`src/rtl/muldiv_seq.sv`:
```
// rtl/muldiv_seq.sv - sequential signed/unsigned multiply/divide unit feeding HI/LO
// One shift-add (multiply) or restore-subtract (divide) step per clock on magnitudes; sign fixed up at the end.
module muldiv_seq #(
  parameter int WIDTH = 32,
  localparam int CNT_W = $clog2(WIDTH + 1)
) (
  input  logic             clk,
  input  logic             reset,
  input  logic             start,
  input  logic [1:0]       op,
  input  logic [WIDTH-1:0] a,
  input  logic [WIDTH-1:0] b,
  output logic             busy,
  output logic             done,
  output logic             div_zero,
  output logic [WIDTH-1:0] hi,
  output logic [WIDTH-1:0] lo
);

  typedef enum logic [1:0] {S_IDLE, S_RUN, S_FIX} state_t;

  state_t             state, state_nxt;
  logic [CNT_W-1:0]   count;
  logic [1:0]         op_r;
  logic [WIDTH-1:0]   a_abs_r, b_abs_r;
  logic [2*WIDTH-1:0] acc;
  logic [WIDTH-1:0]   rem;
  logic               neg_q, neg_r, zero_r;

  logic               signed_op, a_neg, b_neg, b_zero;
  logic [WIDTH-1:0]   a_abs, b_abs;

  always_comb begin
    signed_op = ~op[0];
    a_neg     = signed_op & a[WIDTH-1];
    b_neg     = signed_op & b[WIDTH-1];
    a_abs     = a_neg ? -a : a;
    b_abs     = b_neg ? -b : b;
    b_zero    = op[1] & (b == '0);
  end

  // acc holds {partial product, multiplier} for MULT, and the dividend/quotient shift register in its low half for DIV
  logic [WIDTH:0]     mul_sum;
  logic [2*WIDTH-1:0] mul_next;
  logic [WIDTH:0]     div_shift;
  logic               div_ge;
  logic [WIDTH-1:0]   div_rem_nxt;
  logic [2*WIDTH-1:0] prod_fix;
  logic [WIDTH-1:0]   quo_fix, rem_fix;

  always_comb begin
    mul_sum     = {1'b0, acc[2*WIDTH-1:WIDTH]} + (acc[0] ? {1'b0, a_abs_r} : '0);
    mul_next    = {mul_sum, acc[WIDTH-1:1]};
    div_shift   = {rem, acc[WIDTH-1]};
    div_ge      = (div_shift >= {1'b0, b_abs_r});
    div_rem_nxt = div_ge ? WIDTH'(div_shift - {1'b0, b_abs_r}) : div_shift[WIDTH-1:0];
    prod_fix    = neg_q ? -acc : acc;
    quo_fix     = neg_q ? -acc[WIDTH-1:0] : acc[WIDTH-1:0];
    rem_fix     = neg_r ? -rem : rem;
  end

  always_comb begin
    state_nxt = state;
    case (state)
      S_IDLE:  if (start) state_nxt = b_zero ? S_FIX : S_RUN;
      S_RUN:   if (count == CNT_W'(WIDTH - 1)) state_nxt = S_FIX;
      S_FIX:   state_nxt = S_IDLE;
      default: state_nxt = S_IDLE;
    endcase
  end

  always_ff @(posedge clk) begin
    if (reset) begin
      state    <= S_IDLE;
      count    <= '0;
      op_r     <= '0;
      a_abs_r  <= '0;
      b_abs_r  <= '0;
      acc      <= '0;
      rem      <= '0;
      neg_q    <= 1'b0;
      neg_r    <= 1'b0;
      zero_r   <= 1'b0;
      busy     <= 1'b0;
      done     <= 1'b0;
      div_zero <= 1'b0;
      hi       <= '0;
      lo       <= '0;
    end else begin
      state <= state_nxt;
      done  <= 1'b0;
      case (state)
        S_IDLE: begin
          if (start) begin
            op_r     <= op;
            a_abs_r  <= a_abs;
            b_abs_r  <= b_abs;
            neg_q    <= a_neg ^ b_neg;
            neg_r    <= a_neg;
            zero_r   <= b_zero;
            div_zero <= 1'b0;
            count    <= '0;
            busy     <= 1'b1;
            rem      <= '0;
            acc      <= {{WIDTH{1'b0}}, (op[1] ? a_abs : b_abs)};
          end
        end
        S_RUN: begin
          count <= count + CNT_W'(1);
          if (op_r[1]) begin
            rem             <= div_rem_nxt;
            acc[WIDTH-1:0]  <= {acc[WIDTH-2:0], div_ge};
          end else begin
            acc <= mul_next;
          end
        end
        S_FIX: begin
          done <= 1'b1;
          busy <= 1'b0;
          if (zero_r) begin
            div_zero <= 1'b1;
          end else if (op_r[1]) begin
            lo <= quo_fix;
            hi <= rem_fix;
          end else begin
            {hi, lo} <= prod_fix;
          end
        end
        default: ;
      endcase
    end
  end

endmodule

```
`config.mk`:
```
export PLATFORM = asap7
export DESIGN_NAME = muldiv_seq
export DESIGN_NICKNAME = d
export VERILOG_FILES = /design/src/rtl/muldiv_seq.sv
export SDC_FILE = /design/constraint.sdc
export NUM_CORES = 1
export LEC_CHECK = 0
export BUFFER_PORTS_ARGS = -buffer_cell BUFx4_ASAP7_75t_R
export CAP_MARGIN = 25
export CORE_MARGIN = 1.2
export CORE_UTILIZATION = 62
export CORNER = WC
export CTS_CLUSTER_DIAMETER = 8
export DETAILED_ROUTE_END_ITERATION = 8
export HOLD_SLACK_MARGIN = 10.0
export PLACE_DENSITY = 0.84
export SLEW_MARGIN = 20
export SYNTH_ARGS = -nofsm -noshare
export SYNTH_HDL_FRONTEND = slang
export SYNTH_SLANG_ARGS = --single-unit
```
`constraint.sdc`:
```
# times in ps, capacitances in fF
create_clock -name clk -period 1400 [get_ports clk]
set_clock_uncertainty 5 [all_clocks]
set_input_delay 210 -clock clk [delete_from_list [all_inputs] [get_ports clk]]
set_output_delay 210 -clock clk [all_outputs]
set_load 1 [all_outputs]
```
## Yosys cells after proc, flatten, opt, wreduce, memory -nomap -nowiden

Index checks and enable logic that the tools add are counted.

- Register bits: 240
- Logic and storage cells: 80
- Output and inout port bits: 67
- Input bits: 69

- Equality and inequality tests: 8
- Bitwise logic cells: 6
- Muxes and demuxes: 29
- Add/sub/neg operators: 8
- $lt $le $gt $ge: 1
- Reduce and logical (&&, ||, !) cells: 12

Operators with widths:

| cell | count |
|---|---|
| 32-bit two-way mux | 13 |
| 64-bit two-way mux | 2 |
| 32-bit negator | 4 |
| 64-bit case mux with 2 select lines | 1 |
| 64-bit negator | 1 |
| 32-bit case mux with 2 select lines | 1 |
| 32-bit by 32-bit adder with 33-bit output | 1 |
| 33-bit by 32-bit greater-or-equal comparator with 1-bit output | 1 |
| 32-bit zero test | 1 |
| 32-bit subtractor | 1 |
| 6-bit case mux with 2 select lines | 1 |
| 2-bit inequality test, second input constant | 5 |
| 2-bit AND reduction | 5 |
| 3-bit AND reduction | 3 |
| 6-bit by 1-bit adder with 6-bit output, second input constant | 1 |
| 6-bit by 5-bit == test with 1-bit output, second input constant | 1 |
| 2-bit two-way mux | 3 |
| 6-bit two-way mux | 1 |
| 1-bit two-way mux | 4 |
| 1-bit case mux with 2 select lines | 2 |
| 2-bit case mux with 2 select lines | 1 |
| 2-bit nonzero test | 2 |
| 1-bit bitwise AND | 3 |
| 2-bit by 1-bit == test with 1-bit output, second input constant | 1 |
| 4 further kinds | 5 |

## Depth between registers and ports, before layout

Gate-level depths: netlist of run 1.

- Word-level depth: 6
- Gate-level depth with buffers: 17
- Mapped depth without buffers: 11

## Least setup slack after synthesis of run 1

Ideal clock, no wire load.

- Path kind: register -> register
- From: reg acc[0]
- To: reg acc[63]
- Required time: 1367.4 ps
- Period minus slack after synthesis: 856.0 ps
- Cell stages (with the launch flop): 18
- Library setup time: 27.6 ps
- Arrival time: 823.4 ps
- Path buffers: 6
- Path slack: 544.0 ps
- Cell sequence: DFFHQNx1 BUFx2 BUFx2 BUFx2 BUFx2 BUFx2 OR2x2 FAx1 INVx1 AO21x1 OA33x2 AND3x1 OA21x2 OA21x2 OR3x1 OAI22x1 OA211x2 BUFx2

- Word-level cells in the longest chain between the ends: 4

Ends and longest elaborated chain:

| element | line | source |
|---|---|---|
| from (decl) | 26 | `logic [2*WIDTH-1:0] acc;` |
| from (signal assigned) | 105 | `acc <= {{WIDTH{1'b0}}, (op[1] ? a_abs : b_abs)};` |
| from (signal, indexed assignment) | 112 | `acc[WIDTH-1:0] <= {acc[WIDTH-2:0], div_ge};` |
| from (signal assigned) | 114 | `acc <= mul_next;` |
| 32-bit two-way mux | 52 | `mul_sum = {1'b0, acc[2*WIDTH-1:WIDTH]} + (acc[0] ? {1'b0, a_abs_r} : '0);` |
| 32-bit by 32-bit adder with 33-bit output | 52 |  |
| 32-bit two-way mux | 110 | `if (op_r[1]) begin` |
| 64-bit case mux with 2 select lines | 92 | `case (state)` |

Every way passes these cells. The select of a mux whose other input is x is not followed.
A chain may end at the register's enable or synchronous reset.

## Final worst setup path of run 1

- From: reg acc[0]
- To: reg hi[24]

- Word-level cells in the longest chain between the ends: 3

Ends and longest elaborated chain:

| element | line | source |
|---|---|---|
| 64-bit negator | 57 | `prod_fix = neg_q ? -acc : acc;` |
| 64-bit two-way mux | 57 |  |
| 32-bit two-way mux | 122 | `end else if (op_r[1]) begin` |
| to (signal assigned) | 124 | `hi <= rem_fix;` |
| to (signal assigned) | 126 | `{hi, lo} <= prod_fix;` |
| to (decl) | 16 | `output logic [WIDTH-1:0] hi,` |

Every way passes these cells.

==> impl_metrics.yaml, run 1 <==
run_status:
  status: "finished clean"
setup_path:
  arrival_ps: 921
  crit_path_start: "acc[0]"
  critPathMaxFanout: 24
  rr_startpoint: "acc[0]"
  worstPathRequired_ps: 1514
  end_kind: "flop"
  crit_type: "reg -> reg"
  worst_setup_path_start_kind: "flop"
power_and_ir_drop:
  p_total_uw: 471
  p_leak_uw: 4.53
  vdd_ir_drop_max_uv: 798
  p_per_area_nw_per_um2: 1480
synth:
  syn_area_sq_um: 312
  synth_seq_cells: 239
  synth_seq_area_share_pct: 22.4
  synth_warnings: 1
  synth.distinct_cells: 46
  ys.flop_type: "DFFHQNx1"
  avgSynthCellArea_sq_um: 0.117
  synthArstFlopShare_pct: 0
  netlist_instances: 2666
  synthesis.nets: 2737
route:
  drc: 0
  viasPerCell: 9.02
  drt_iter0_drc: 774
  wl_m3_mm: 3.89
  drtPass1Iterations: 4
  postRouteAntennaNets: 0
  wl_m4_mm: 1.08
  wl_per_cell_um: 2.92
  wl_m2_mm: 2.58
  wl_mm: 7.86
  vias: 24200
global_route:
  globalRouteOverflowTotal: 0
  first_global_vias: 21200
  grt_pass1_wl_mm: 11.6
  grtUsageTotal_pct: 14.7
  grt_start_max_net_pins: 82
timing:
  tightest_slew_ps: 243
  fmax_mhz: 1240
  rsz0062_at_grt: "false"
  setup-violations-final: 0
  slew_violations: 0
  setup_tns_ps: 0
  timing.final.ws_setup_ps: 593
  finalCritPeriodShare_pct: 57.6
  maxSlewHeadroom_pct: 24.0
  hold_violations: 0
  fin_hold_ws_ps: 80.8
  period_needed_ps: 807
finish:
  syn2layout_area_growth_pct: 1.87
  fin_area_sq_um: 318
  drive_gt1_share_pct: 42.6
  nets: 2579
  final_common_cell: "DFFHQNx1"
  layout_common_cells: "DFFHQNx1, INVx1, OA211x2, XNOR2x2, NAND2x1"
  fillers: 2518
  antenna_cells: 0
cts:
  clkLatencyLatePin_ps: 138
  ctsLongestPathBuffers: 3
  cts_setup_buffers: 0
  cts.sinks: 239
  cts_tree: "built"
  cts_hold_buf: 0
  cts-resized-gates: 0
  numCtsBuffers: 21
  htree_levels: 1
  clkSlewWorstSetupHoldPaths_ps: 22
  cts_root_buffer: "BUFx8"
place:
  port_buffers: 135
  place_ws_ps: 578
  gp_congestion: 0.617
  dpl.hpwl_mm: 6.04
  placed_area_sq_um: 307
floorplan:
  die_w_um: 24.8
  initial_core_util_pct: 63.0
  die-area_sq_um: 616
  boundaryPins: 136
  rows: 82
  core_area_sq_um: 495
  die_h_um: 24.8
worst_hold_path:
  min_path_type: "reg -> reg"
  hp-start: "hi[19]"
run:
  drv_cap: 0
-- metrics by stage --
step / cells / utilization, %
after floorplan: 2666 / -
after global placement: 2645 / 62.0
after detailed placement: 2647 / 62.0
after CTS: 2685 / 64.1
after global routing: 2687 / 64.2
final: 2687 / 64.2
-- logic make-up after synthesis --
family	after synthesis	share of synthesized area, %
compound gates	751	27.7
xor+xnor	260	13.4
fa+ha+maj	29	1.27
buf+inv	564	11.3
flops	239	22.4
simple gates	823	24.0
-- worst max-delay path: stages, from the launching register on --
cell      delay [ps]
DFFHQNx3         151
AND4x1            93
AND4x1           107
AND5x1           109
AND4x1            78
AND5x1            77
AO21x1            39
XOR2x2            42
AO21x1            31
OA211x2           53
-- sequential cells by signal, indices dropped and copies added (netlist names), 2 cells and up --
signal and flops:
acc 64, a_abs_r 32, b_abs_r 32, hi 32, lo 32, rem 32, count 6, state 2
-- metal layers --
layer	GRT usage, %	vias up	share of wire (%)
M3	30.7	2095	49
M7	0.145	-	0.11
M1	-	8846	-
M6	0	8	0.17
M2	33.7	13000	33
M5	3.67	12	3.7
M4	3.15	222	14
-- final timing paths --
check | to | slack [ps] | cells after the start
worst max-delay path | hi[24] | 593 | 9
worst min-delay path | hi[19] | 81 | 1
worst max register to register | hi[24] | 593 | 9
worst min register to register | hi[19] | 81 | 1
-- area by class of cell --
class / count / area (sq um) / area share [%]
inverters: 222 / 9.77 / 3.08
clock buffers: 27 / 7.23 / 2.28
flip-flops and latches: 239 / 69.8 / 22.0
clock inverters: 11 / 2.87 / 0.904
repair buffers: 161 / 16.2 / 5.10
multi-input cells: 1863 / 207 / 65.2
well taps: 164 / 4.78 / 1.51
-- power by group --
part | internal [uW] | switching [uW] | total, uW | leakage (uW)
combinational | 59.3 | 56.3 | 119 | 3.71
sequential | 169 | 13.8 | 183 | 0.635
clock | 91.9 | 76.4 | 168 | 0.188
-- cell usage after synthesis (2+ instances only) --
cell type	n	area share [%]
OAI21x1	44	1.6
OA31x2	7	0.49
FAx1	2	0.13
AOI221x1	3	0.20
AO21x1	172	4.8
BUFx3	6	0.17
NAND2x1	179	5.0
AO222x2	3	0.17
NOR2x1	76	2.1
OA222x2	3	0.17
AOI21x1	40	1.5
DFFHQNx1	239	22
OAI22x1	27	1.3
OR3x1	132	3.7
NOR3x1	4	0.21
OA21x2	115	3.8
AO211x2	6	0.45
AOI211x1	12	0.67
OR5x1	5	0.19
BUFx2	330	7.7
AO22x1	16	0.67
INVx1	222	3.1
OA211x2	219	8.2
AO31x2	5	0.37
OR4x2	3	0.11
BUFx6f	4	0.19
AND4x1	57	1.9
AND2x2	142	4.0
NAND3x1	9	0.46
OR2x2	71	2.0
OA22x2	6	0.28
AOI22x1	6	0.28
XNOR2x2	203	10
AO221x1	28	1.3
AND5x1	15	0.56
MAJx2	27	1.1
AND3x1	102	2.9
AO32x1	38	1.4
OR4x1	25	0.82
XOR2x2	57	2.9
(Power assumes the default switching activity.)
==> run 2: changes to the inputs <==
- clock period: 1400 -> 830 ps (I/O delays scaled with it)
==> impl_metrics.yaml, run 2 (synthesis gave the netlist of run 1 again) <==
cts:
  htree_levels: 1
  clkLatencyLatePin_ps: 143
  cts_setup_buffers: 0
  cts.sinks: 239
  ctsLongestPathBuffers: 3
  cts_tree: "built"
  numCtsBuffers: 23
  cts_root_buffer: "BUFx8"
  cts-resized-gates: 0
  cts_hold_buf: 0
  clkSlewWorstSetupHoldPaths_ps: 24
timing:
  period_needed_ps: 729
  slew_violations: 0
  finalCritPeriodShare_pct: 87.9
  maxSlewHeadroom_pct: 26.1
  rsz0062_at_grt: "false"
  tightest_slew_ps: 237
  hold_violations: 0
  setup-violations-final: 0
  setup_tns_ps: 0
  fmax_mhz: 1370
finish:
  regArea_sq_um: 69.8
  nets: 2601
  antenna_cells: 0
  drive_gt1_share_pct: 43.1
  multi_input_area_sq_um: 207
  syn2layout_area_growth_pct: 3.18
  final_common_cell: "DFFHQNx1"
  regMostFlops: "acc"
  fillers: 2482
  largest_register_ffs: 64
  layout_common_cells: "DFFHQNx1, INVx1, OA211x2, XNOR2x2, NAND2x1"
route:
  wl_m3_mm: 3.97
  drtPass1Iterations: 6
  postRouteAntennaNets: 0
  wl_m4_mm: 1.14
  wl_m2_mm: 2.61
  drt_iter0_drc: 742
  vias: 24500
  top_layer_used: "M7"
  drc: 0
  wl_per_cell_um: 2.96
  viasPerCell: 9.05
  wl_mm: 8.02
setup_path:
  crit_type: "reg -> reg"
  end_kind: "flop"
  worstPathRequired_ps: 948
  path_cells: "BUFx5 > NOR2x1 > XNOR2x2 > AO32x1 > NAND2x1 > OA211x2 > AO21x1 > AOI211x1 > OR3x1 > AO31x2"
  arrival_ps: 847
  cpMaxStageDelayCell: "DFFHQNx3"
  cpPeakStageDelay_ps: 146
  worst_setup_path_start_kind: "flop"
  critPathMaxFanout: 68
power_and_ir_drop:
  swShare_pct: 32.0
  power_frac_seq_pct: 37.4
  p_sw_uw: 262
  power.share.clock_pct: 37.7
  combPwrFrac_pct: 24.8
  p_int_uw: 554
  p_total_uw: 821
  p_per_area_nw_per_um2: 2550
  p_leak_uw: 4.60
  vdd_ir_drop_max_uv: 1980
global_route:
  globalRouteOverflowTotal: 0
  grtUsageTotal_pct: 15.0
  grt_pass1_wl_mm: 11.8
  first_global_vias: 21400
  grt_start_max_net_pins: 124
worst_hold_path:
  min_path_type: "in -> reg"
floorplan:
  die-area_sq_um: 616
  die_h_um: 24.8
  rows: 82
  initial_core_util_pct: 63.0
  core_area_sq_um: 495
  die_w_um: 24.8
  boundaryPins: 136
place:
  port_buffers: 135
  gp_congestion: 0.628
  dpl.hpwl_mm: 6.16
run_status:
  status: "finished clean"
run:
  drv_cap: 0
## run 2: path summary, 6_finish.rpt
path          start           to  slack (ps)  cells after the start
max          acc[0]      acc[57]         101                     10
min           a[27]  a_abs_r[27]          42                      3
max reg2reg  acc[0]      acc[57]         101                     10
min reg2reg  hi[15]       hi[15]          84                      1
## run 2: worst max-delay path: cells and delay by family, from the launching register on
kind            cells  cell delay, ps
compound gates      5             246
xor+xnor            1              66
buf+inv             1             107
flops               1             146
simple gates        3             131
## run 2: per-layer routing
layer	up-vias	track usage (%)
M7	-	0.127
M6	4	0
M5	10	3.44
M4	235	4.03
M3	2145	31.7
M2	13300	33.4
M1	8892	-
## run 2: per-stage QoR
stage	area, sq um	hold WS (ps)	std cells	util, %	setup WS, ps
6_report	322	42.4	2711	65.0	101
5_1_grt	322	41.7	2711	65.0	86.5
4_1_cts	321	40.1	2708	64.9	107
3_5_place_dp	309	81.0	2666	62.4	112
3_3_place_gp	308	81.8	2663	62.3	118
2_1_floorplan	312	77.5	2666	-	8.17
## run 2: power groups by stage
stage | sequential [uW] | clock, uW | combinational [uW]
2_1_floorplan | 305 | 0 | 187
3_3_place_gp | 315 | 0 | 197
3_5_place_dp | 315 | 0 | 199
4_1_cts | 307 | 308 | 200
5_1_grt | 308 | 318 | 210
6_report | 307 | 310 | 204
## run 2: layout make-up
cell class,count,share of cell area (%)
Clock buffer,24,2.29
Clock inverter,18,1.52
Inverter,222,3.04
Multi-Input combinational cell,1863,64.3
Sequential cell,239,21.7
Tap cell,164,1.49
Timing Repair Buffer,181,5.63
==> run 3: changes to the inputs <==
- ABC_AREA: default -> 1
==> impl_metrics.yaml, run 3 <==
global_route:
  grt_pass1_wl_mm: 13.3
  grt_start_max_net_pins: 95
  first_global_vias: 24400
  grtUsageTotal_pct: 15.4
  globalRouteOverflowTotal: 0
cts:
  cts_setup_buffers: 0
  cts_hold_buf: 0
  htree_levels: 1
  cts-resized-gates: 0
  clkSlewWorstSetupHoldPaths_ps: 22
  ctsLongestPathBuffers: 3
  numCtsBuffers: 21
  clkLatencyLatePin_ps: 135
  cts_root_buffer: "BUFx8"
  cts_tree: "built"
  cts.sinks: 239
timing:
  rsz0062_at_grt: "false"
  setup-violations-final: 0
  finalCritPeriodShare_pct: 84.1
  fmax_mhz: 1430
  tightest_slew_ps: 263
  hold_violations: 0
  maxSlewHeadroom_pct: 18.0
  period_needed_ps: 698
  slew_violations: 0
  setup_tns_ps: 0
synth:
  synth_seq_cells: 239
  ys.flop_type: "DFFHQNx1"
  synthArstFlopShare_pct: 0
  yosys-top-cells-area: "DFFHQNx1, AOI21x1, NAND2x1, XOR2x2, OAI21x1"
  synth_top_area_share_pct: 20.1
  synth_warnings: 1
  synth_seq_area_share_pct: 20.1
  yosys.area.top_type: "DFFHQNx1"
  syn_area_sq_um: 348
  avgSynthCellArea_sq_um: 0.111
  yosys-top-cells-count: "INVx1, AOI21x1, NAND2x1"
  synthesis.nets: 3199
  netlist_instances: 3128
  synth.most_common_cell: "INVx1"
  synth.distinct_cells: 44
route:
  viasPerCell: 8.17
  wl_m3_mm: 4.47
  wl_m2_mm: 2.98
  wl_mm: 8.91
  drtPass1Iterations: 4
  drc: 0
  wl_m4_mm: 1.17
  wl_per_cell_um: 2.67
  postRouteAntennaNets: 0
  top_layer_used: "M7"
  drt_iter0_drc: 509
  vias: 27200
setup_path:
  reg2reg_depth: 12
  arrival_ps: 809
  rr_startpoint: "rem[23]"
  crit_family: "compound AO/OA/AOI/OAI gates"
  crit_path_start: "rem[23]"
  crit_buf_inv: 2
  reg2reg_slack_ps: 132
  crit_type: "reg -> reg"
  path_cells: "INVx1 > NAND2x1 > AOI21x1 > AOI21x1 > OAI21x1 > AOI21x1 > OAI21x1 > AOI21x1 > BUFx3 > AOI21x1 > OAI21x1 > AOI21x1"
  cpMaxStageDelayCell: "DFFHQNx1"
  crit_path_frequent_cell: "AOI21x1"
  worst_setup_path_start_kind: "flop"
  end_kind: "flop"
  cpPeakStageDelay_ps: 132
  critPathMaxFanout: 25
  worstPathRequired_ps: 941
  worstReg2RegEnd: "rem[17]"
place:
  port_buffers: 135
  gp_congestion: 0.660
  dpl.hpwl_mm: 7.17
finish:
  syn2layout_area_growth_pct: 5.30
  layout_common_cells: "INVx1, AOI21x1, NAND2x1, NOR2x1, DFFHQNx1"
  drive_gt1_share_pct: 24.8
  antenna_cells: 0
  final_common_cell: "INVx1"
  fillers: 2795
  nets: 3217
  largest_register_ffs: 64
  regMostFlops: "acc"
run_status:
  status: "finished clean"
floorplan:
  die_w_um: 26.1
  boundaryPins: 136
  die-area_sq_um: 680
  core_area_sq_um: 554
  initial_core_util_pct: 62.7
  rows: 87
  die_h_um: 26.1
run:
  drv_cap: 0
worst_hold_path:
  holdPathEnd: "state[0]"
  min_path_type: "in -> reg"
  hp-start: "reset"
  hold_path_depth: 2
power_and_ir_drop:
  vdd_ir_drop_max_uv: 1700
  p_leak_uw: 4.82
  p_per_area_nw_per_um2: 2460
  p_total_uw: 899
run 3: cell count changes after synthesis, sizes merged, moves of 53 or more:
cell	change
OAI21	+147
OR2	-53
OR3	-88
INV	+238
BUF	-161
OA21	+83
NOR2	+190
OA211	-205
AOI21	+351
XNOR2	-165
NAND2	+201
XOR2	+85
run 3: metal layers:
layer,up-vias,track usage (%)
M2,14700,34.8
M5,8,3.04
M4,204,3.61
M1,10200,-
M7,-,0.149
M3,2083,32.7
M6,8,0.0183
run 3: worst max-delay path by stage:
stage              end  depth (start not counted)  slack (ps)
2_1_floorplan  acc[51]                         14         259
3_3_place_gp   rem[30]                         12         167
3_5_place_dp    hi[28]                         12         150
4_1_cts        rem[30]                         12         143
5_1_grt        rem[30]                         12         115
6_report       rem[17]                         12         132
run 3: final cells by class:
type	count	area (sq um)	share of cell area [%]
multi-input cells	2248	242	66.2
flip-flops and latches	239	69.7	19.1
clock inverters	11	3.11	0.849
clock buffers	25	6.95	1.90
repair buffers	176	18.4	5.03
well taps	174	5.07	1.39
inverters	460	20.5	5.59
run 3: cells by family (layout without fill, tap and decap cells):
kind of cell,after synthesis,count (layout),synth area share [%]
flops,239,239,20.1
fa+ha+maj,4,4,0.193
simple gates,1008,1008,27.7
compound gates,1056,1056,33.5
xor+xnor,180,180,8.31
buf+inv,641,672,10.2
run 3: power by group:
group          switching, uW  total [uW]  internal, uW
logic                    172         301           125
registers               23.9         319           295
clock network            128         279           150
run 3: worst reg2reg max path, stage by stage, from the launching register on:
cell and delay (ps):
DFFHQNx1 132, INVx1 67, NAND2x1 42, AOI21x1 35
AOI21x1 40, OAI21x1 27, AOI21x1 25, OAI21x1 26
AOI21x1 83, BUFx3 115, AOI21x1 45, OAI21x1 22
AOI21x1 20
run 3: stage by stage:
| stage | setup WS [ps] | cell area, sq um | util (%) | std cells | hold WS (ps) |
|---|---|---|---|---|---|
| after global placement | 167 | 354 | 63.9 | 3288 | 93.8 |
| final | 132 | 366 | 66.0 | 3333 | 38.9 |
| after floorplan | 259 | 348 | - | 3128 | 87.3 |
| after CTS | 143 | 364 | 65.7 | 3326 | 37.7 |
| after global routing | 115 | 366 | 66.0 | 3333 | 35.6 |
| after detailed placement | 150 | 354 | 63.9 | 3290 | 94.9 |
